--- src/rtl/mem_pkg.sv ---
// Shared widths and state encoding for the memory copy engine.
package mem_pkg;

  localparam int unsigned ADDR_W = 12;
  localparam int unsigned DATA_W = 16;

  typedef enum logic [1:0] {
    IDLE  = 2'b00,
    READ  = 2'b01,
    WRITE = 2'b10,
    FIN   = 2'b11
  } state_e;

endpackage

--- src/rtl/mem_copy_engine.sv ---
// Word-by-word memory copy engine: one read cycle then one write cycle per word,
// with a running modulo-2^DATA_W checksum of the copied data.
module mem_copy_engine #(
  parameter int unsigned ADDR_W = mem_pkg::ADDR_W,
  parameter int unsigned DATA_W = mem_pkg::DATA_W
) (
  input  logic              Clk,
  input  logic              nReset,
  input  logic              start,
  input  logic [ADDR_W-1:0] src,
  input  logic [ADDR_W-1:0] dst,
  input  logic [ADDR_W-1:0] len,
  output logic              busy,
  output logic              done,
  output logic [DATA_W-1:0] checksum,
  output logic [ADDR_W-1:0] address,
  output logic [DATA_W-1:0] write_data,
  output logic              WEn,
  input  logic [DATA_W-1:0] read_data
);

  import mem_pkg::*;

  state_e            state_q, state_d;
  logic [ADDR_W-1:0] src_ptr_q, src_ptr_d;
  logic [ADDR_W-1:0] dst_ptr_q, dst_ptr_d;
  logic [ADDR_W-1:0] count_q, count_d;
  logic [DATA_W-1:0] data_reg_q, data_reg_d;
  logic [DATA_W-1:0] checksum_q, checksum_d;

  always_ff @(posedge Clk) begin
    if (!nReset) begin
      state_q    <= IDLE;
      src_ptr_q  <= '0;
      dst_ptr_q  <= '0;
      count_q    <= '0;
      data_reg_q <= '0;
      checksum_q <= '0;
    end else begin
      state_q    <= state_d;
      src_ptr_q  <= src_ptr_d;
      dst_ptr_q  <= dst_ptr_d;
      count_q    <= count_d;
      data_reg_q <= data_reg_d;
      checksum_q <= checksum_d;
    end
  end

  always_comb begin
    state_d    = state_q;
    src_ptr_d  = src_ptr_q;
    dst_ptr_d  = dst_ptr_q;
    count_d    = count_q;
    data_reg_d = data_reg_q;
    checksum_d = checksum_q;
    unique case (state_q)
      IDLE: begin
        if (start) begin
          src_ptr_d  = src;
          dst_ptr_d  = dst;
          count_d    = len;
          checksum_d = '0;
          state_d    = (len == '0) ? FIN : READ;
        end
      end
      READ: begin
        data_reg_d = read_data;
        checksum_d = checksum_q + read_data;
        state_d    = WRITE;
      end
      WRITE: begin
        // Pointers wrap naturally at the address width.
        src_ptr_d = src_ptr_q + 1'b1;
        dst_ptr_d = dst_ptr_q + 1'b1;
        count_d   = count_q - 1'b1;
        state_d   = (count_q == ADDR_W'(1)) ? FIN : READ;
      end
      FIN: begin
        state_d = IDLE;
      end
      default: state_d = IDLE;
    endcase
  end

  // Memory-side outputs depend only on registered state.
  always_comb begin
    address    = '0;
    write_data = '0;
    WEn        = 1'b0;
    unique case (state_q)
      READ: address = src_ptr_q;
      WRITE: begin
        address    = dst_ptr_q;
        write_data = data_reg_q;
        WEn        = 1'b1;
      end
      default: ;
    endcase
  end

  assign busy     = (state_q != IDLE);
  assign done     = (state_q == FIN);
  assign checksum = checksum_q;

endmodule

--- config.mk ---
export PLATFORM = asap7
export DESIGN_NAME = mem_copy_engine
export DESIGN_NICKNAME = d
export VERILOG_FILES = /design/src/rtl/mem_pkg.sv /design/src/rtl/mem_copy_engine.sv
export SDC_FILE = /design/constraint.sdc
export NUM_CORES = 1
export LEC_CHECK = 0
export BUFFER_PORTS_ARGS = -buffer_cell BUFx2_ASAP7_75t_R
export CELL_PAD_IN_SITES_DETAIL_PLACEMENT = 0
export CELL_PAD_IN_SITES_GLOBAL_PLACEMENT = 1
export CORE_ASPECT_RATIO = 0.6
export CORE_MARGIN = 1
export CORE_UTILIZATION = 48
export CORNER = TC
export CTS_CLUSTER_SIZE = 40
export DETAILED_ROUTE_END_ITERATION = 16
export PLACE_DENSITY = 0.93
export SETUP_SLACK_MARGIN = 20.0
export SLEW_MARGIN = 20
export SYNTH_ARGS = -nofsm -noshare
export SYNTH_HDL_FRONTEND = slang
export SYNTH_SLANG_ARGS = --single-unit
export TNS_END_PERCENT = 10
--- constraint.sdc ---
# times in ps, capacitances in fF
create_clock -name Clk -period 1010 [get_ports Clk]
set_input_delay 101 -clock Clk [delete_from_list [all_inputs] [get_ports Clk]]
set_output_delay 101 -clock Clk [all_outputs]
set_load 2 [all_outputs]
# ---- Yosys cells after proc, flatten, opt, wreduce, memory -nomap -nowiden
# Index checks and enable logic that the tools add are counted.
dict set report word_totals {
  reg_bits 70
  out_inout_bits 47
  word_cells 37
}
dict set report op_classes {
  addsub 4
  eq_ne 5
  mux 15
  n_reduce_logical 7
}
# operator count
set ops {}
lappend ops {{12-bit case mux with 2 select lines} 4}
lappend ops {{12-bit two-way mux} 3}
lappend ops {{16-bit two-way mux} 2}
lappend ops {{16-bit case mux with 2 select lines} 1}
lappend ops {{12-bit by 1-bit adder with 12-bit output (second input constant)} 2}
lappend ops {{16-bit adder} 1}
lappend ops {{12-bit by 1-bit == test with 1-bit output (second input constant)} 1}
lappend ops {{12-bit zero test} 1}
lappend ops {{12-bit by 1-bit subtractor with 12-bit output (second input constant)} 1}
lappend ops {{2-bit case mux with 4 select lines} 1}
lappend ops {{2-bit two-way mux} 3}
lappend ops {{2-bit nonzero test} 3}
lappend ops {{2-bit == test (second input constant)} 2}
lappend ops {{2-bit AND reduction} 2}
lappend ops {{2-bit by 1-bit == test with 1-bit output (second input constant)} 1}
lappend ops {{2-bit zero test} 1}
lappend ops {{2-bit != test (second input constant)} 1}
lappend ops {{1-bit two-way mux} 1}

# ---- Depth between registers and ports, before layout
# Gate-level depths: netlist of the first run.
dict set report depth {
  depth_word 4
  mapped_depth 10
  ltp_nobuf 10
}

# ---- Least setup slack after synthesis of the first run
# OpenSTA, ideal clock, no wires.
dict set report synth_path {
  path_type {register to output}
  from {register state_q[1]}
  to {output address[10]}
  arrival_ps 299.3
  required_time_ps 909.0
  slack_ps 609.7
  path_stages_with_launch 8
  path_cell_list {DFFHQNx1 BUFx2 INVx1 NAND2x1 BUFx2 BUFx2 BUFx2 OAI22x1}
}
dict set report synth_via {
  elab_chain_cells 2
  elab_cells_between_ends 3
  cone_classes {eq/ne: 2; mux: 1}
}
# element line
set synth_rtl {}
lappend synth_rtl {{start, declared} mem_copy_engine.sv:24} ;# state_e state_q, state_d;
lappend synth_rtl {{start signal, assigned} mem_copy_engine.sv:40} ;# state_q <= state_d;
lappend synth_rtl {{2-bit == test or 2-bit by 1-bit == test with 1-bit output (tied branches)} mem_copy_engine.sv:90} ;# unique case (state_q)
lappend synth_rtl {{12-bit case mux with 2 select lines (*)} mem_copy_engine.sv:90}
lappend synth_rtl {{end, declared} mem_copy_engine.sv:16} ;# output logic [ADDR_W-1:0] address,
# Mark *: on every way between the ends. The rest lies on a longest branch, timed or not.

# ---- Final worst setup path of the first run
dict set report layout_path {
  from {register state_q[0]}
  to {output address[4]}
}
# Same word-level chain as after synthesis.

==> results.txt, run 1 <==
status - completed
GPL Wtd Cong - 0.587
total power divided by cell area - 2950 nW/um^2
Clock transition at path regs - 28 ps
fmax - 1840 MHz
period utilization - 53.9%
Synth area leaders - DFFHQNx1, OA211x2, NAND2x1, AND2x2, AO21x1
drt first pass iters - 4
post-route cell area - 84.6 um^2
Placement Setup Slack - 546 ps
Synth top cells by count - DFFHQNx1, INVx1, NAND2x1
Period minus WS final - 545 ps
post-synth cell types - 38
Worst Hold Depth - 3
final setup TNS - 0 ps
Fin. Hold Viols - 0
Initial Util - 49.5%
VDD IR max - 1.08 mV
global-route usage over all layers - 10.2%
Multi-input gate area - 49.9 um^2
Clock Sinks - 70
Worst-Margin Slew - 220 ps
Setup Buffers After CTS - 0
R2R cell count - 7
share of layout cells above drive strength 1 - 40.7%
setup violators final - 0
post-synthesis cell area - 75.5 um^2
Root Driver - BUFx4
Largest stage delay, worst path - 103 ps
Die Span Y - 11.7 um
crit-path cells - INVx1 -> NAND2x1 -> BUFx3 -> OAI22x1 -> BUFx2
smallest hold slack - 61.4 ps
Filler Cell Count - 816
final worst slack - 465 ps
vias in the first global route - 5661
Final Max Slew Viols - 0
class of the worst hold path - in2reg
Post-Route WL - 1790 um
Post-Syn Nets - 666
total core area - 153 um^2
crit start category - register
sequential cell area - 20.4 um^2
Worst EP required - 909 ps
Antenna diodes - 0
Worst Clk Skew - 6.14 ps
Seq cells post-synth - 70
most numerous cell in the Yosys netlist - DFFHQNx1
area share of the largest cell type after synthesis - 27.0%
post-synth top area cell - DFFHQNx1
Port-buffer cells - 101
DP HPWL - 1310 um
Clock Latency Late Sink - 66 ps
CTS buffer count - 9
RSZ-0062 raised after global routing - false
die width - 18.2 um
GR Overflow Total - 0
critical setup path kind - reg2out
register area share after synthesis - 27.0%
Clock Path Buffers - 2
largest net degree at the start of global routing - 59
CTS tree - built
DP Area - 82.3 um^2
Critical Path AT - 444 ps
Leak - 71.2 nW
Final nets - 743
vias - 6294
first-pass GRT wire length - 2820 um
Post-Syn Instances - 610
IO Pins - 102
WL/cell - 2.35 um
area grow syn2layout - 12.0%
synthesized area per cell - 0.124 um^2
top_reg_cell synth - DFFHQNx1
crit-path max FO - 50
DRC viols - 0
CTS H-Tree Depth - 3
CTS-repair resized insts - 0
Routed Antenna Nets - 0
Ys Warns - 1
Async SR Flop Fraction - 0%
Max Cap Viol - 0
CP Capture Type - output pin
DIE AREA - 213 um^2
initial DRC count - 207
FP Rows - 35
hold buffers post-CTS - 0
relative slew slack - 31.2%
CP max stage cell - DFFHQNx1
Via-to-Cell Ratio - 8.27
-- final timing paths --
kind / startpoint / to / slack [ps]
worst max-delay path: state_q[0] / address[4] / 465
worst min-delay path: dst[9] / dst_ptr_q[9] / 61
worst max register to register: state_q[1] / count_q[5] / 584
worst min register to register: checksum[7] / checksum[7] / 66
-- layout by cell type, fill, tap and decap left out, types with 27 or more instances in the layout --
| master | synthesis | routed |
|---|---|---|
| NAND2x1 | 48 | 48 |
| AND2x2 | 43 | 43 |
| NOR2x1 | 27 | 27 |
| INVx1 | 50 | 50 |
| BUFx2 | 41 | 101 |
| AO21x1 | 43 | 43 |
| OA21x2 | 31 | 31 |
| AND3x1 | 31 | 31 |
| OA211x2 | 39 | 39 |
| DFFHQNx1 | 70 | 70 |
-- cells by family after synthesis --
logic type | share of synthesized area, %
simple gates | 26.4
compound gates | 35.0
buf+inv | 6.85
flops | 27.0
xor+xnor | 3.40
fa+ha+maj | 1.31
-- layout make-up --
class	instances	share of cell area, %
inverter	50	2.59
sequential	70	24.1
clock buffer	12	2.09
clock inverter	3	0.310
tap	70	2.41
multi-input combinational	449	59.0
timing repair buffer	107	9.46
-- power breakdown --
part	switching (W)	leakage, nW	internal [W]
Combinational	0.0000408	52.8	0.0000367
Clock	0.0000321	2.71	0.0000356
Sequential	0.0000109	15.7	0.0000934
-- flip-flops by register name, indices dropped and copies added (netlist names) --
signal	cells
data_reg_q	16
src_ptr_q	12
checksum	16
state_q	2
count_q	12
dst_ptr_q	12
-- metrics by stage --
step	total power, W	util [%]	cells
2_1_floorplan	0.000170	-	610
3_3_place_gp	0.000183	53.9	744
3_5_place_dp	0.000184	53.9	744
4_1_cts	0.000249	55.3	759
5_1_grt	0.000256	55.4	761
6_report	0.000250	55.4	761
-- worst max-delay path, delay by kind of cell (launching register included) --
family,cells,cell delay (ps)
flip-flops,1,103
AO/OA/AOI/OAI,1,28
buffers and inverters,3,167
AND/OR/NAND/NOR,1,53
-- metal layers --
| metal | routed length [um] | global-route usage, % | vias up |
|---|---|---|---|
| M6 | 0 | 0 | 0 |
| M2 | 745 | 27.2 | 3398 |
| M1 | - | - | 2379 |
| M4 | 247 | 3.53 | 65 |
| M3 | 738 | 17.2 | 452 |
| M5 | 61 | 2.32 | 0 |
| M7 | 0 | 0 | - |
No activity file was read; power rests on OpenSTA's default activity.
==> run 2, diff against run 1 <==
--- a/config.mk
+++ b/config.mk
@@ -10,11 +10,11 @@
 export CELL_PAD_IN_SITES_GLOBAL_PLACEMENT = 1
 export CORE_ASPECT_RATIO = 0.6
 export CORE_MARGIN = 1
-export CORE_UTILIZATION = 48
+export CORE_UTILIZATION = 45
 export CORNER = TC
 export CTS_CLUSTER_SIZE = 40
 export DETAILED_ROUTE_END_ITERATION = 16
-export PLACE_DENSITY = 0.93
+export PLACE_DENSITY = 0.89
 export SETUP_SLACK_MARGIN = 20.0
 export SLEW_MARGIN = 20
 export SYNTH_ARGS = -nofsm -noshare
==> constraint.sdc (replaced) <==
# times in ps, capacitances in fF
create_clock -name Clk -period 572 [get_ports Clk]
set_input_delay 57.2 -clock Clk [delete_from_list [all_inputs] [get_ports Clk]]
set_output_delay 57.2 -clock Clk [all_outputs]
set_load 2 [all_outputs]
==> run 2 against run 1 <==
  * Non-clock buffer count grew 2
  * Clock-buffer cell count is 2 higher
  * Global-route usage down 0.33 points
  * Critical path depth did not move
  * Sequential power is 76% higher
  * Die area increased by 5.7%
  * Flip-flop and latch count unchanged
  * Clock skew is 2.3 ps lower
  * Worst setup slack got worse by 380 ps
  * Power is 87% higher
  * Combinational power grew 79%
  * Routed wire length rose by 4.2%
  * Highest routed layer unchanged
==> results.txt, run 2 (synthesized netlist as in run 1, its figures left out) <==
R2R Path Start - state_q[0] (was state_q[1])
hold buffers post-CTS - 0 (unchanged)
VDD IR max - 2.87 mV (was 1.08 mV)
crit-path cells - INVx1 -> NAND2x1 -> BUFx3 -> OAI22x1 -> BUFx2 (unchanged)
relative slew slack - 34.1% (was 31.2%)
total core area - 162 um^2 (was 153 um^2)
vias - 6372 (was 6294)
first-pass GRT wire length - 2880 um (was 2820 um)
share of layout cells above drive strength 1 - 40.8% (was 40.7%)
CTS buffer count - 9 (unchanged)
RSZ-0062 raised after global routing - false (unchanged)
CTS tree - built (unchanged)
Routed Antenna Nets - 0 (unchanged)
Final nets - 745 (was 743)
R2R cell count - 6 (was 7)
Fin. Hold Viols - 0 (unchanged)
Final Power - 0.000466 W (was 0.000250 W)
crit start category - register (unchanged)
final core occ - 52.6% (was 55.4%)
Setup Buffers After CTS - 0 (unchanged)
period utilization - 84.3%
Die Span Y - 12.0 um (was 11.7 um)
Clock Sinks - 70 (unchanged)
Filler Cell Count - 848 (was 816)
final setup TNS - 0 ps (unchanged)
Largest stage delay, worst path - 103 ps (about the same)
worst hold start - dst[4] (was dst[9])
FP Rows - 36 (was 35)
M2 Wirelength - 760 um (was 745 um)
GR Overflow Total - 0 (unchanged)
Worst EP required - 515 ps (was 909 ps)
die width - 18.7 um (was 18.2 um)
setup violators final - 0 (unchanged)
WL/cell - 2.44 um (was 2.35 um)
drt first pass iters - 4 (unchanged)
Initial Util - 46.6% (was 49.5%)
total power divided by cell area - 5460 nW/um^2 (was 2950 nW/um^2)
Port-buffer cells - 101 (unchanged)
Period minus WS final - 482 ps
Worst Hold Depth - 3 (unchanged)
CTS-repair resized insts - 0 (unchanged)
critical setup path kind - reg2out (unchanged)
CP max stage cell - DFFHQNx1 (unchanged)
IO Pins - 102 (unchanged)
class of the worst hold path - in2reg (unchanged)
initial DRC count - 239 (was 207)
DRC viols - 0 (unchanged)
Inst Count DP - 748 (was 744)
GPL Wtd Cong - 0.592 (was 0.587)
Hold EP - dst_ptr_q[4] (was dst_ptr_q[9])
R2R Setup Slk - 157 ps (was 584 ps)
Max Cap Viol - 0 (unchanged)
Clock transition at path regs - 25 ps (was 28 ps)
CP Capture Type - output pin (unchanged)
global-route usage over all layers - 9.90% (was 10.2%)
largest net degree at the start of global routing - 58 (was 59)
Clock Path Buffers - 2 (unchanged)
Clock Latency Late Sink - 65 ps (was 66 ps)
Via-to-Cell Ratio - 8.33 (was 8.27)
DIE AREA - 225 um^2 (was 213 um^2)
Worst-Margin Slew - 211 ps (was 220 ps)
area grow syn2layout - 13.0% (was 12.0%)
Worst Clk Skew - 3.85 ps (was 6.14 ps)
vias in the first global route - 5797 (was 5661)
R2R Path End - checksum[13] (was count_q[5])
Final Max Slew Viols - 0 (unchanged)
CTS H-Tree Depth - 3 (unchanged)
M4 wire length - 262 um (was 247 um)
commonest non-fill, non-tap cells in the layout - BUFx2, DFFHQNx1, INVx1 (unchanged)
DP HPWL - 1360 um (was 1310 um)
Critical Path AT - 425 ps (was 444 ps)
Leak - 72.3 nW (was 71.2 nW)
Detail Route M3 WL - 792 um (was 738 um)
most common cell after layout, fill and taps aside - BUFx2 (unchanged)
status - completed (unchanged)
crit-path max FO - 53 (was 50)
Root Driver - BUFx4 (unchanged)
fmax - 2070 MHz
final std cells w/o fill - 765 (was 761)
Post-Route WL - 1870 um (was 1790 um)
Antenna diodes - 0 (unchanged)
run 2: cell types whose count changed in the layout (fill, tap and decap cells not counted), sizes merged:
cell / previous run / this run
INV: 53 / 51
BUF: 119 / 123
run 2: worst max path at each step:
stage,end,cells after the start,start,slack (ps)
6_report,address[7],5,state_q[0],90
5_1_grt,address[11],5,state_q[0],69
4_1_cts,address[10],5,state_q[0],92
3_5_place_dp,address[10],5,state_q[0],166
3_3_place_gp,address[4],5,state_q[0],176
2_1_floorplan,address[10],7,state_q[1],216
run 2: metal layers:
metal | global-route usage, % | part of all wire, % | vias up
M1 | - | - | 2383
M2 | 25.5 | 41 | 3427
M3 | 17.1 | 42 | 496
M4 | 3.93 | 14 | 66
M5 | 2.25 | 2.7 | 0
M6 | 0 | 0 | 0
M7 | 0 | 0 | -
run 2: power breakdown:
part | leakage [nW] | internal (W) | total [W] | switching (W)
clock network | 3.58 | 0.0000860 | 0.000144 | 0.0000575
registers | 15.7 | 0.000165 | 0.000183 | 0.0000181
logic | 53.0 | 0.0000650 | 0.000139 | 0.0000740
run 2: cell type report:
type | count | area, um^2 | share of cell area (%)
Timing Repair Buffer | 109 | 8.18 | 9.59
Clock inverter | 1 | 0.117 | 0.137
Sequential cell | 70 | 20.4 | 23.9
Tap cell | 72 | 2.10 | 2.46
Clock buffer | 14 | 2.41 | 2.82
Multi-Input combinational cell | 449 | 49.9 | 58.5
Inverter | 50 | 2.19 | 2.56
run 2: worst max-delay path: cells and delay by family (launching register included):
family | cells | cell delay (ps)
buffers and inverters | 3 | 155
DFF | 1 | 103
and+or+nand+nor | 1 | 42
AOI/OAI and AO/OA | 1 | 29
run 2: metrics by stage:
step | hold slack (ps) | cell area, um^2 | setup WS [ps]
4_1_cts | 18.1 | 85.0 | 91.8
3_3_place_gp | 65.2 | 82.5 | 176
2_1_floorplan | 62.0 | 75.5 | 216
6_report | 19.2 | 85.3 | 89.9
3_5_place_dp | 65.5 | 82.5 | 166
5_1_grt | 17.4 | 85.3 | 68.9
==> run 3, diff against run 2 <==
--- a/config.mk
+++ b/config.mk
@@ -10,11 +10,11 @@
 export CELL_PAD_IN_SITES_GLOBAL_PLACEMENT = 1
 export CORE_ASPECT_RATIO = 0.6
 export CORE_MARGIN = 1
-export CORE_UTILIZATION = 45
+export CORE_UTILIZATION = 40
 export CORNER = TC
 export CTS_CLUSTER_SIZE = 40
 export DETAILED_ROUTE_END_ITERATION = 16
-export PLACE_DENSITY = 0.89
+export PLACE_DENSITY = 0.84
 export SETUP_SLACK_MARGIN = 20.0
 export SLEW_MARGIN = 20
 export SYNTH_ARGS = -nofsm -noshare
==> constraint.sdc (replaced) <==
# times in ps, capacitances in fF
create_clock -name Clk -period 390 [get_ports Clk]
set_input_delay 39 -clock Clk [delete_from_list [all_inputs] [get_ports Clk]]
set_output_delay 39 -clock Clk [all_outputs]
set_load 2 [all_outputs]
==> run 3 against run 2 <==
  * Combinational power grew 48%
  * Sequential power up 46%
  * First-iteration DRC count fell by 21%
  * Critical path depth did not move
  * Design area fell by 0.14%
  * Largest power group unchanged
==> results.txt, run 3 (synthesized netlist as in run 1, its figures left out) <==
critical setup path kind - reg2out (unchanged)
crit path to - address[0] (was address[7])
Max Cap Viol - 0 (unchanged)
CTS H-Tree Depth - 3 (unchanged)
logic depth of the worst path, buffers included - 5 (unchanged)
R2R Path Start - src_ptr_q[1] (was state_q[0])
drt first pass iters - 4 (unchanged)
WL/cell - 2.46 um (was 2.44 um)
initial DRC count - 188 (was 239)
R2R Setup Slk - 32 ps (was 157 ps)
smallest hold slack - 2.31 ps (was 19.2 ps)
Clock Latency Late Sink - 66 ps (was 65 ps)
Worst EP required - 351 ps (was 515 ps)
GPL Wtd Cong - 0.577 (was 0.592)
relative slew slack - 56.0% (was 34.1%)
global-route usage over all layers - 9.23% (was 9.90%)
largest net degree at the start of global routing - 55 (was 58)
status - completed (unchanged)
CTS buffer count - 9 (unchanged)
Fin. Hold Viols - 0 (unchanged)
IO Pins - 102 (unchanged)
DP Area - 83.1 um^2 (was 82.5 um^2)
Initial Util - 40.6% (was 46.6%)
cell family with most CP delay - buffers and inverters (unchanged)
DIE AREA - 250 um^2 (was 225 um^2)
Largest stage delay, worst path - 65 ps (was 103 ps)
total power divided by cell area - 7420 nW/um^2 (was 5460 nW/um^2)
most used cell, CP - INVx1
Leak - 71.7 nW (was 72.3 nW)
class of the worst hold path - in2reg (unchanged)
VDD IR max - 1.88 mV (was 2.87 mV)
Port-buffer cells - 101 (unchanged)
Clock transition at path regs - 27 ps (was 25 ps)
Final nets - 750 (was 745)
Final Max Slew Viols - 0 (unchanged)
first-pass GRT wire length - 2960 um (was 2880 um)
Inst Count DP - 758 (was 748)
Crit. Startpoint - state_q[1] (was state_q[0])
CP max stage cell - INVx1 (was DFFHQNx1)
GR Overflow Total - 0 (unchanged)
Filler Cell Count - 980 (was 848)
Worst-Margin Slew - 141 ps (was 211 ps)
most common cell after layout, fill and taps aside - BUFx2 (unchanged)
Root Driver - BUFx4 (unchanged)
FP Rows - 39 (was 36)
share of layout cells above drive strength 1 - 41.3% (was 40.8%)
CP Capture Type - output pin (unchanged)
fmax - 2750 MHz
R2R cell count - 7 (was 6)
sequential cell area - 20.4 um^2 (unchanged)
Die Span Y - 12.6 um (was 12.0 um)
crit-path cells - INVx1 -> NAND2x1 -> INVx1 -> AO22x1 -> BUFx2 (was INVx1 -> NAND2x1 -> BUFx3 -> OAI22x1 -> BUFx2)
RSZ-0062 raised after global routing - true (was false)
Critical Path AT - 325 ps (was 425 ps)
DP HPWL - 1400 um (was 1360 um)
Period minus WS final - 364 ps
crit-path max FO - 18 (was 53)
setup violators final - 0 (unchanged)
commonest non-fill, non-tap cells in the layout - BUFx2, DFFHQNx1, INVx1 (unchanged)
crit start category - register (unchanged)
final std cells w/o fill - 777 (was 765)
DRC viols - 0 (unchanged)
area grow syn2layout - 12.8% (was 13.0%)
Via-to-Cell Ratio - 8.26 (was 8.33)
Worst Clk Skew - 4.56 ps (was 3.85 ps)
Antenna diodes - 0 (unchanged)
vias in the first global route - 5770 (was 5797)
post-route cell area - 85.2 um^2 (was 85.3 um^2)
Post-Route WL - 1920 um (was 1870 um)
vias - 6419 (was 6372)
Routed Antenna Nets - 0 (unchanged)
period utilization - 93.3%
worst hold start - dst[3] (was dst[4])
Clock Sinks - 70 (unchanged)
die width - 19.7 um (was 18.7 um)
R2R Path End - src_ptr_q[11] (was checksum[13])
total core area - 186 um^2 (was 162 um^2)
Clock Path Buffers - 2 (unchanged)
final setup TNS - 0 ps (unchanged)
CP bufs+invs - 3 (unchanged)
CTS tree - built (unchanged)
final core occ - 45.8% (was 52.6%)
Multi-input gate area - 49.9 um^2 (unchanged)
[run 3: cell types whose count changed in the layout (fill, tap and decap cells not counted)]
cell / previous run / this run
INVx3: 0 / 2
BUFx8: 0 / 1
INVx6: 1 / 2
BUFx24: 2 / 0
BUFx6f: 2 / 1
INVx5: 0 / 1
BUFx2: 101 / 104
BUFx10: 3 / 2
BUFx3: 6 / 8
[run 3: worst min-delay path by stage]
| stage | end | cells after the start |
|---|---|---|
| 2_1_floorplan | count_q[9] | 2 |
| 5_1_grt | dst_ptr_q[4] | 3 |
| 3_3_place_gp | src_ptr_q[8] | 1 |
| 6_report | dst_ptr_q[3] | 3 |
| 4_1_cts | dst_ptr_q[4] | 3 |
| 3_5_place_dp | checksum[7] | 1 |
[run 3: what timing repair did]
action	4_1_cts	5_1_grt
hold endpoints to repair	3	0
setup buffers	0	0
resized for setup	0	1
hold buffers	3	0
endpoints found under the setup margin	0	20
[run 3: area by class of cell]
type,count,share of cell area [%]
inverters,50,2.57
flip-flops and latches,70,24.0
repair buffers,114,10.1
clock inverters,5,0.565
multi-input cells,449,58.6
well taps,78,2.67
clock buffers,11,1.56
[run 3: stage by stage]
stage | setup slack, ps | power, W
4_1_cts | 25.9 | 0.000632
3_5_place_dp | 39.0 | 0.000479
2_1_floorplan | 51.7 | 0.000441
6_report | 26.1 | 0.000632
3_3_place_gp | 40.8 | 0.000476
5_1_grt | 14.5 | 0.000650
[run 3: power breakdown]
part | internal (W) | total [W] | switching, W
Combinational | 0.0000955 | 0.000206 | 0.000110
Clock | 0.0000703 | 0.000159 | 0.0000892
Sequential | 0.000242 | 0.000267 | 0.0000253
[run 3: routing by layer]
layer | wire (um) | global-route usage [%]
M6 | 0 | 0
M4 | 235 | 3.22
M5 | 50 | 2.13
M3 | 789 | 15.5
M7 | 0 | 0
M2 | 840 | 24.7
[run 3: worst reg2reg max path: stages (launching register included)]
cell	delay, ps
DFFHQNx1	72
OR4x1	63
OR4x1	56
OR3x2	47
OR3x1	38
OR3x1	31
OA21x2	18
OA211x2	31
